==> src/rtl/mem_pkg.sv <==
// Shared memory definitions used by the arbiter, the memory instance and all clients.
package mem_pkg;

   localparam int unsigned MEM_ADDR_W  = 12;
   localparam int unsigned MEM_DATA_W  = 16;
   localparam int unsigned MEM_NUM_REQ = 4;

   typedef struct packed {
      logic                  we;
      logic [MEM_ADDR_W-1:0] addr;
      logic [MEM_DATA_W-1:0] wdata;
   } access_t;

endpackage

==> src/rtl/mem_arbiter_if.sv <==
// Requester and memory-port bundle of the arbiter; slave is the arbiter side.
interface mem_arbiter_if
   import mem_pkg::*;
#(
   parameter int unsigned NUM_REQ    = MEM_NUM_REQ,
   parameter int unsigned ADDR_WIDTH = MEM_ADDR_W,
   parameter int unsigned DATA_WIDTH = MEM_DATA_W
);

   logic [NUM_REQ-1:0]            req_valid;
   logic [NUM_REQ-1:0]            req_we;
   logic [NUM_REQ*ADDR_WIDTH-1:0] req_addr;
   logic [NUM_REQ*DATA_WIDTH-1:0] req_wdata;
   logic [NUM_REQ-1:0]            req_ready;
   logic [NUM_REQ-1:0]            rsp_valid;
   logic [DATA_WIDTH-1:0]         rsp_rdata;
   logic                          mem_we;
   logic [ADDR_WIDTH-1:0]         mem_addr;
   logic [DATA_WIDTH-1:0]         mem_din;
   logic [DATA_WIDTH-1:0]         mem_dout;
   logic                          busy;

   modport slave (
      input  req_valid, req_we, req_addr, req_wdata, mem_dout,
      output req_ready, rsp_valid, rsp_rdata, mem_we, mem_addr, mem_din, busy
   );

   modport master (
      output req_valid, req_we, req_addr, req_wdata, mem_dout,
      input  req_ready, rsp_valid, rsp_rdata, mem_we, mem_addr, mem_din, busy
   );

endinterface

==> src/rtl/rr_arbiter.sv <==
// Round-robin one-hot grant; search starts at ptr and wraps upward.
module rr_arbiter #(
   parameter int unsigned NUM_REQ = 4
) (
   input  logic               clk,
   input  logic               rst,
   input  logic [NUM_REQ-1:0] req_i,
   input  logic               advance_i,
   output logic [NUM_REQ-1:0] grant_o
);

   localparam int unsigned PTR_W = $clog2(NUM_REQ);

   logic [PTR_W-1:0] ptr_q, ptr_d;
   logic [PTR_W-1:0] gidx;
   logic [PTR_W-1:0] sel;
   logic             found;
   int unsigned      idx;

   always_comb begin
      grant_o = '0;
      gidx    = '0;
      found   = 1'b0;
      idx     = 0;
      sel     = '0;
      for (int unsigned k = 0; k < NUM_REQ; k++) begin
         idx = 32'(ptr_q) + k;
         if (idx >= NUM_REQ) idx = idx - NUM_REQ;
         sel = PTR_W'(idx);
         if (!found && req_i[sel]) begin
            found        = 1'b1;
            grant_o[sel] = 1'b1;
            gidx         = sel;
         end
      end
   end

   // Next search starts just past the winner.
   always_comb begin
      ptr_d = ptr_q;
      if (advance_i) ptr_d = (gidx == PTR_W'(NUM_REQ - 1)) ? '0 : gidx + 1'b1;
   end

   always_ff @(posedge clk or posedge rst) begin
      if (rst) ptr_q <= '0;
      else     ptr_q <= ptr_d;
   end

endmodule

==> src/rtl/mem_arbiter.sv <==
// Shares one single-port synchronous memory among NUM_REQ requesters with a
// registered issue stage and fixed two-cycle read return.
module mem_arbiter
   import mem_pkg::*;
#(
   parameter int unsigned ADDR_WIDTH = MEM_ADDR_W,
   parameter int unsigned DATA_WIDTH = MEM_DATA_W,
   parameter int unsigned NUM_REQ    = MEM_NUM_REQ
) (
   input logic          clk,
   input logic          rst,
   mem_arbiter_if.slave bus
);

   logic [NUM_REQ-1:0]    grant;
   logic                  accept;
   logic                  sel_we;
   logic [ADDR_WIDTH-1:0] sel_addr;
   logic [DATA_WIDTH-1:0] sel_wdata;

   logic                  mem_we_q,   mem_we_d;
   logic [ADDR_WIDTH-1:0] mem_addr_q, mem_addr_d;
   logic [DATA_WIDTH-1:0] mem_din_q,  mem_din_d;
   logic [NUM_REQ-1:0]    rd1_q,      rd1_d;
   logic [NUM_REQ-1:0]    rd2_q,      rd2_d;
   logic                  busy_q,     busy_d;

   rr_arbiter #(.NUM_REQ(NUM_REQ)) u_rr (
      .clk       (clk),
      .rst       (rst),
      .req_i     (bus.req_valid),
      .advance_i (accept),
      .grant_o   (grant)
   );

   assign accept = |grant;

   // One-hot mux of the granted requester's access.
   always_comb begin
      sel_we    = 1'b0;
      sel_addr  = '0;
      sel_wdata = '0;
      for (int unsigned i = 0; i < NUM_REQ; i++) begin
         if (grant[i]) begin
            sel_we    = bus.req_we[i];
            sel_addr  = bus.req_addr[i*ADDR_WIDTH +: ADDR_WIDTH];
            sel_wdata = bus.req_wdata[i*DATA_WIDTH +: DATA_WIDTH];
         end
      end
   end

   // Idle cycles keep address/data so the memory sees a harmless read.
   always_comb begin
      mem_we_d   = accept & sel_we;
      mem_addr_d = accept ? sel_addr  : mem_addr_q;
      mem_din_d  = accept ? sel_wdata : mem_din_q;
      rd1_d      = (accept && !sel_we) ? grant : '0;
      rd2_d      = rd1_q;
      busy_d     = accept | (|rd1_q);
   end

   always_ff @(posedge clk or posedge rst) begin
      if (rst) begin
         mem_we_q   <= 1'b0;
         mem_addr_q <= '0;
         mem_din_q  <= '0;
         rd1_q      <= '0;
         rd2_q      <= '0;
         busy_q     <= 1'b0;
      end else begin
         mem_we_q   <= mem_we_d;
         mem_addr_q <= mem_addr_d;
         mem_din_q  <= mem_din_d;
         rd1_q      <= rd1_d;
         rd2_q      <= rd2_d;
         busy_q     <= busy_d;
      end
   end

   assign bus.req_ready = grant;
   assign bus.mem_we    = mem_we_q;
   assign bus.mem_addr  = mem_addr_q;
   assign bus.mem_din   = mem_din_q;
   assign bus.rsp_valid = rd2_q;
   assign bus.rsp_rdata = bus.mem_dout;
   assign bus.busy      = busy_q;

endmodule

==> src/flat_wrapper.sv <==
// flat-port wrapper written by rule: the top's interface ports become plain ports
module mem_arbiter_flat import mem_pkg::*;
#(
   parameter int unsigned ADDR_WIDTH = MEM_ADDR_W,
   parameter int unsigned DATA_WIDTH = MEM_DATA_W,
   parameter int unsigned NUM_REQ    = MEM_NUM_REQ
)
  (clk, rst, bus_req_valid, bus_req_we, bus_req_addr, bus_req_wdata, bus_mem_dout, bus_req_ready, bus_rsp_valid, bus_rsp_rdata, bus_mem_we, bus_mem_addr, bus_mem_din, bus_busy);
  mem_arbiter_if #(.NUM_REQ(NUM_REQ), .ADDR_WIDTH(ADDR_WIDTH), .DATA_WIDTH(DATA_WIDTH)) bus_i ();
  input logic clk;
  input logic rst;
  input wire logic [$bits(bus_i.req_valid)-1:0] bus_req_valid;
  input wire logic [$bits(bus_i.req_we)-1:0] bus_req_we;
  input wire logic [$bits(bus_i.req_addr)-1:0] bus_req_addr;
  input wire logic [$bits(bus_i.req_wdata)-1:0] bus_req_wdata;
  input wire logic [$bits(bus_i.mem_dout)-1:0] bus_mem_dout;
  output wire logic [$bits(bus_i.req_ready)-1:0] bus_req_ready;
  output wire logic [$bits(bus_i.rsp_valid)-1:0] bus_rsp_valid;
  output wire logic [$bits(bus_i.rsp_rdata)-1:0] bus_rsp_rdata;
  output wire logic [$bits(bus_i.mem_we)-1:0] bus_mem_we;
  output wire logic [$bits(bus_i.mem_addr)-1:0] bus_mem_addr;
  output wire logic [$bits(bus_i.mem_din)-1:0] bus_mem_din;
  output wire logic [$bits(bus_i.busy)-1:0] bus_busy;
  assign bus_i.req_valid = bus_req_valid;
  assign bus_i.req_we = bus_req_we;
  assign bus_i.req_addr = bus_req_addr;
  assign bus_i.req_wdata = bus_req_wdata;
  assign bus_i.mem_dout = bus_mem_dout;
  assign bus_req_ready = bus_i.req_ready;
  assign bus_rsp_valid = bus_i.rsp_valid;
  assign bus_rsp_rdata = bus_i.rsp_rdata;
  assign bus_mem_we = bus_i.mem_we;
  assign bus_mem_addr = bus_i.mem_addr;
  assign bus_mem_din = bus_i.mem_din;
  assign bus_busy = bus_i.busy;
  mem_arbiter #(.ADDR_WIDTH(ADDR_WIDTH), .DATA_WIDTH(DATA_WIDTH), .NUM_REQ(NUM_REQ)) u_core (.clk(clk), .rst(rst), .bus(bus_i));
endmodule
==> config.mk <==
export PLATFORM = asap7
export DESIGN_NAME = mem_arbiter_flat
export DESIGN_NICKNAME = d
export VERILOG_FILES = /design/src/rtl/mem_pkg.sv /design/src/rtl/mem_arbiter_if.sv /design/src/rtl/rr_arbiter.sv /design/src/rtl/mem_arbiter.sv /design/src/flat_wrapper.sv
export SDC_FILE = /design/constraint.sdc
export NUM_CORES = 1
export LEC_CHECK = 0
export BUFFER_PORTS_ARGS = -buffer_cell BUFx2_ASAP7_75t_R
export CAP_MARGIN = 10
export CORE_AREA = 1.5 1.5 11 11.2
export CORNER = WC
export CTS_BUF_LIST = BUFx16f_ASAP7_75t_R
export CTS_CLUSTER_SIZE = 16
export DETAILED_ROUTE_END_ITERATION = 6
export DIE_AREA = 0 0 12.5 12.7
export PLACE_DENSITY = 0.84
export SKIP_CTS_REPAIR_TIMING = 1
export SLEW_MARGIN = 20
export SYNTH_ARGS = -nofsm -noshare
export SYNTH_HDL_FRONTEND = slang
export SYNTH_HIERARCHICAL = 1
export SYNTH_MINIMUM_KEEP_SIZE = 0
export SYNTH_SLANG_ARGS = --single-unit
==> constraint.sdc <==
# times in ps, capacitances in fF
create_clock -name clk -period 1420 [get_ports clk]
set_clock_uncertainty 15 [all_clocks]
set_input_delay 142 -clock clk [delete_from_list [all_inputs] [get_ports clk]]
set_output_delay 142 -clock clk [all_outputs]
set_load 1 [all_outputs]
# Word-level counts from Yosys, hierarchy flattened
# Cells that the tools add are included.
# word_totals
mem_bits_rw	0
register_bits	40
mem_count	0
latchBits	0
output_inout_bits	54
word_cells	92
rom_bits	0
# op_classes
bitwise_logic	5
n_addsub	8
mul	0
eq_ne	1
n_reduce_logical	14
div	0
n_mux	45
n_lt_le_gt_ge	12
shift	0
# op_table
op	count
$mux W16	4
$mux W12	4
$mux W4	5
$mux W2	9
$mux W1	15
$lt A2 B3 Y1 const B	4
$or A4 B4 Y4	3
$ge A3 B3 Y1 const B	3
$bmux W1 S2	4
$demux W1 S2	4
$ge A2 B1 Y1 const B	4
$logic_and A1 B1 Y1	8
$reduce_or A4 Y1	2
$sub A2 B1 Y2 const B	4
$add A2 B2 Y3 const B	2
$logic_not A1 Y1	4
$add A2 B1 Y3 const B	1
$ge A2 B3 Y1 const B	1
$add A2 B1 Y2 const B	1
$eq A2 B2 Y1 const B	1
$and A1 B1 Y1	1
$or A1 B1 Y1	1

# Logic depth before layout (Yosys ltp)
# logic_depth
ltp_word	21
ltp_mapped	11
depth_no_buf	8

# Hierarchy
# Netlist, hierarchy kept.
# modules_own_cells
mod	n_inst	cells_per_inst	area_each_um2	seq_area_each_um2
mem_arbiter	1	247	34.015	14.405
rr_arbiter	1	47	5.161	0.758

# Worst setup path before layout
# No wires, ideal clock.
# synth_path
path_kind	in2reg
start	in bus_req_valid[2]
end	reg u_core.u_rr.ptr_q[0]
required_time_ps	1366.8
setup_slack_ps	868.6
cell_stages	9
setup_time_ps	38.2
arrival_time_ps	498.1
cell_sequence	INVx1 > AO21x1 > OA211x2 > BUFx2 > OR4x1 > BUFx6f > BUFx6f > OA211x2 > OAI22x1
# synth_rtl
element	line	source
start, declared	flat_wrapper.sv:12	input wire logic [$bits(bus_i.req_valid)-1:0] bus_req_valid;
$bmux W1 S2	rr_arbiter.sv:30	if (!found && req_i[sel]) begin
$mux W1 (implied by the code)	rr_arbiter.sv:30	
$mux W1	rr_arbiter.sv:30	
$logic_not A1 Y1	rr_arbiter.sv:30	
$logic_and A1 B1 Y1	rr_arbiter.sv:30	
$mux W1	rr_arbiter.sv:30	
$logic_not A1 Y1	rr_arbiter.sv:30	
$logic_and A1 B1 Y1	rr_arbiter.sv:30	
$mux W1	rr_arbiter.sv:30	
$logic_not A1 Y1	rr_arbiter.sv:30	
$logic_and A1 B1 Y1	rr_arbiter.sv:30	
$mux W4 (*)	rr_arbiter.sv:30	
net bus_req_ready[3]	flat_wrapper.sv:17	output wire logic [$bits(bus_i.req_ready)-1:0] bus_req_ready;
$reduce_or A4 Y1 (*)	mem_arbiter.sv:36	assign accept = |grant;
net u_core.accept	mem_arbiter.sv:16	logic accept;
end signal, assigned	rr_arbiter.sv:46	else ptr_q <= ptr_d;
end, declared	rr_arbiter.sv:14	logic [PTR_W-1:0] ptr_q, ptr_d;
# The timed path passes the listed nets; every way through them passes the cells marked *. The select of a mux whose other input is x is not followed.
# A chain may end at the register's enable or synchronous reset.

# Worst setup path after layout
# layout_path
start	reg u_core.u_rr.ptr_q[1]
end	reg u_core.mem_din_q[14] (netlist: u_core/bus.mem_din[14])
# layout_between
elab_chain_len	18
# layout_rtl
element	line	source
branches (longest 13 deep; another with $add A2 B1 Y3)	--	
$mux W4 (*)	rr_arbiter.sv:30	
$mux W16 (4 in series)	mem_arbiter.sv:44	if (grant[i]) begin
end signal, assigned	mem_arbiter.sv:73	mem_din_q <= mem_din_d;
end, declared	mem_arbiter.sv:23	logic [DATA_WIDTH-1:0] mem_din_q, mem_din_d;
# Mark *: on every way between the ends. The select of a mux whose other input is x is not followed.

==> qor.txt <==
status: completed
Worst-Skew Late Latency: 55 ps
Reg power frac: 26.5%
I/O Buffers: 159
root buf cell: BUFx16f
WS Path Type: reg -> reg
CP delay by family, top: compound AO/OA/AOI/OAI gates
switching share of power: 33.5%
CP endpoint kind: flop
PwrDens: 3260 nW/um^2
CTS H-tree lvls: 2
leakage: 507 nW
share of cells above drive strength 1: 53.2%
clock buffer depth: 2
wire length per cell after detailed routing: 2.14 um
drt first pass iters: 3
GR Overflow Total: 0
post-synth cell types: 28
YS warnings: 34
CP max stage delay: 139 ps
n_diodes: 0
top cells by count, synth: INVx1 (50), DFFASRHQNx1 (40), OA21x2 (38)
Mean Syn Cell Area: 0.133 sq um
Routed WL: 1140 um
TritonCTS Sinks: 40
post-DP HPWL: 921 um
fin crit period: 773 ps
clock buffer count from CTS: 5
WP buf/inv: 3
GRT Util Overall: 8.62%
Area after DPL: 51.2 sq um
synthesized cell area: 39.2 sq um
WL M4: 149 um
max cap viols: 0
Placed Cells: 522
Post-DRT Antenna Nets: 0
CTS tree: done
CP max FO: 35
synth top area cells: DFFASRHQNx1 (39%), AO221x1 (10%), OA21x2 (9.9%), AO22x2 (7.4%), AO21x1 (7.4%)
crit path DAT: 783 ps
RSZ-0062 raised after global routing: false
Ports: 192
Synth top area share: 38.7%
CP max stage cell: DFFASRHQNx1
Tcrit/Tclk final: 54.5%
combinational power share: 56.4%
Pins Over Slew Limit: 0
core area: 89.3 sq um
routed wl M3: 485 um
P&R area growth vs syn: 36.1%
setup tns final: 0 ps
first-pass GRT wire length: 1760 um
CP Cell Sequence: INVx2 -> AO21x1 -> OA211x2 -> OR4x1 -> BUFx2 -> INVx2 -> AO221x1 -> OA21x2
CP startpoint kind: flop
Seq/Total Area, Yosys: 38.7%
Worst path most repeated cell: INVx2
hold crit path type: reg -> reg
register bit total from synthesis: 40
Starting Density: 43.9%
final hold vios: 0
area leader, netlist: DFFASRHQNx1
top-count cell post-synth: INVx1
Clk pwr share: 17.1%
Max rail drop VDD: 0.973 mV
switching pwr: 0.0000582 W
Pint: 0.000115 W
prevailing post-synth register cell: DFFASRHQNx1
Worst Max-Slew Pin Slew: 207 ps
clk slew on worst S/H paths: 15 ps
share of synthesized registers carrying an async set or reset: 100%
drt via density: 6.70
Vias: 3,564
nets: 599
vias in the first global route: 3,559
Non-Filler Instances: 532
Rows: 35
die height: 12.7 um
FMAX: 1290 MHz
Final setup viols: 0
Worst Path Required: 1430 ps
post-route cell area: 53.3 sq um
DRC: 0
global placement routability congestion: 0.532
die area: 159 sq um
Cells after Synth: 294
largest net degree at the start of global routing: 39
die width: 12.5 um
WL M2: 345 um
Rel. slew slack: 35.3%
Iter 0 DRT Violations: 123
==> worst reg2reg max path: stages, from the launching register on <==
cell         delay (ps)
DFFASRHQNx1         139
INVx2                49
AO21x1               44
OA211x2             111
OR4x1                87
BUFx2                86
INVx2               116
AO221x1              65
OA21x2               33
==> per-layer routing <==
layer / vias to the layer above / track usage [%] / part of all wire (%)
M1: 1320 / - / -
M2: 1779 / 16.4 / 30
M3: 311 / 15.6 / 43
M4: 148 / 3.91 / 13
M5: 6 / 6.84 / 14
M6: 0 / 0.162 / 0.088
M7: - / 0 / 0
==> power groups by stage <==
stage | sequential (W) | clock (W) | combinational [W]
2_1_floorplan | 0.0000442 | 0 | 0.0000825
3_3_place_gp | 0.0000462 | 0 | 0.0000962
3_5_place_dp | 0.0000463 | 0 | 0.0000982
4_1_cts | 0.0000461 | 0.0000298 | 0.0000984
5_1_grt | 0.0000466 | 0.0000307 | 0.000104
6_report | 0.0000460 | 0.0000297 | 0.0000981
==> sequential cells by signal (all words and copies together), names as in the netlist <==
signal	count
u_core/bus.mem_din	16
u_core/bus.mem_we	1
u_core/u_rr/ptr_q	2
u_core/rd1_q	4
u_core/bus.rsp_valid	4
u_core/bus.busy	1
u_core/bus.mem_addr	12
==> kinds of logic after synthesis <==
group	count (synthesis)	synth area share (%)
other	2	0.223
AO/OA/AOI/OAI	137	41.3
flip-flops	40	38.7
AND/OR/NAND/NOR	21	4.84
buffers and inverters	94	14.9
==> placed cells by master (no fill, tap or decap), drive strengths merged <==
master / n
OA33: 1
DFFASRHQN: 40
AO22: 28
OR3: 1
AND2: 5
TIEHI: 40
OAI21: 1
OR4: 1
OAI22: 1
OA31: 1
AOI211: 1
OR2: 1
NOR2: 3
BUF: 168
INV: 56
OA21: 38
OA211: 4
AND5: 1
AOI21: 1
AO221: 28
AO21: 33
AND3: 4
NAND2: 5
==> per-stage QoR <==
stage	setup WS (ps)	utilization, %	total power (W)	hold WS (ps)
after floorplan	869	-	0.000127	56.5
after global placement	648	57.3	0.000142	58.5
after detailed placement	630	57.3	0.000145	59.3
after CTS	655	59.3	0.000174	57.2
after global routing	618	59.7	0.000181	59.3
final	647	59.7	0.000174	55.4
==> area by class of cell <==
cell class | count | area, sq um
Clock inverter | 3 | 0.175
Timing Repair Buffer | 163 | 12.1
Multi-Input combinational cell | 158 | 18.1
Tap cell | 70 | 2.04
Tie cell | 40 | 1.75
Sequential cell | 40 | 15.2
Clock buffer | 5 | 1.60
Inverter | 53 | 2.39
Fill cell | 526 | 36.0
==> final timing paths <==
path / depth (start not counted) / end / start / slack, ps
max: 8 / u_core/bus.mem_din[14] / u_core/u_rr/ptr_q[1] / 647
min: 1 / u_core/bus.rsp_valid[3] / u_core/rd1_q[3] / 55
max reg2reg: 8 / u_core/bus.mem_din[14] / u_core/u_rr/ptr_q[1] / 647
min reg2reg: 1 / u_core/bus.rsp_valid[3] / u_core/rd1_q[3] / 55
max in group asynchronous: 3 / u_core/bus.mem_din[2] / rst / 1206
min in group asynchronous: 2 / u_core/u_rr/ptr_q[0] / rst / 80
Power figures use the tool's default switching activity.
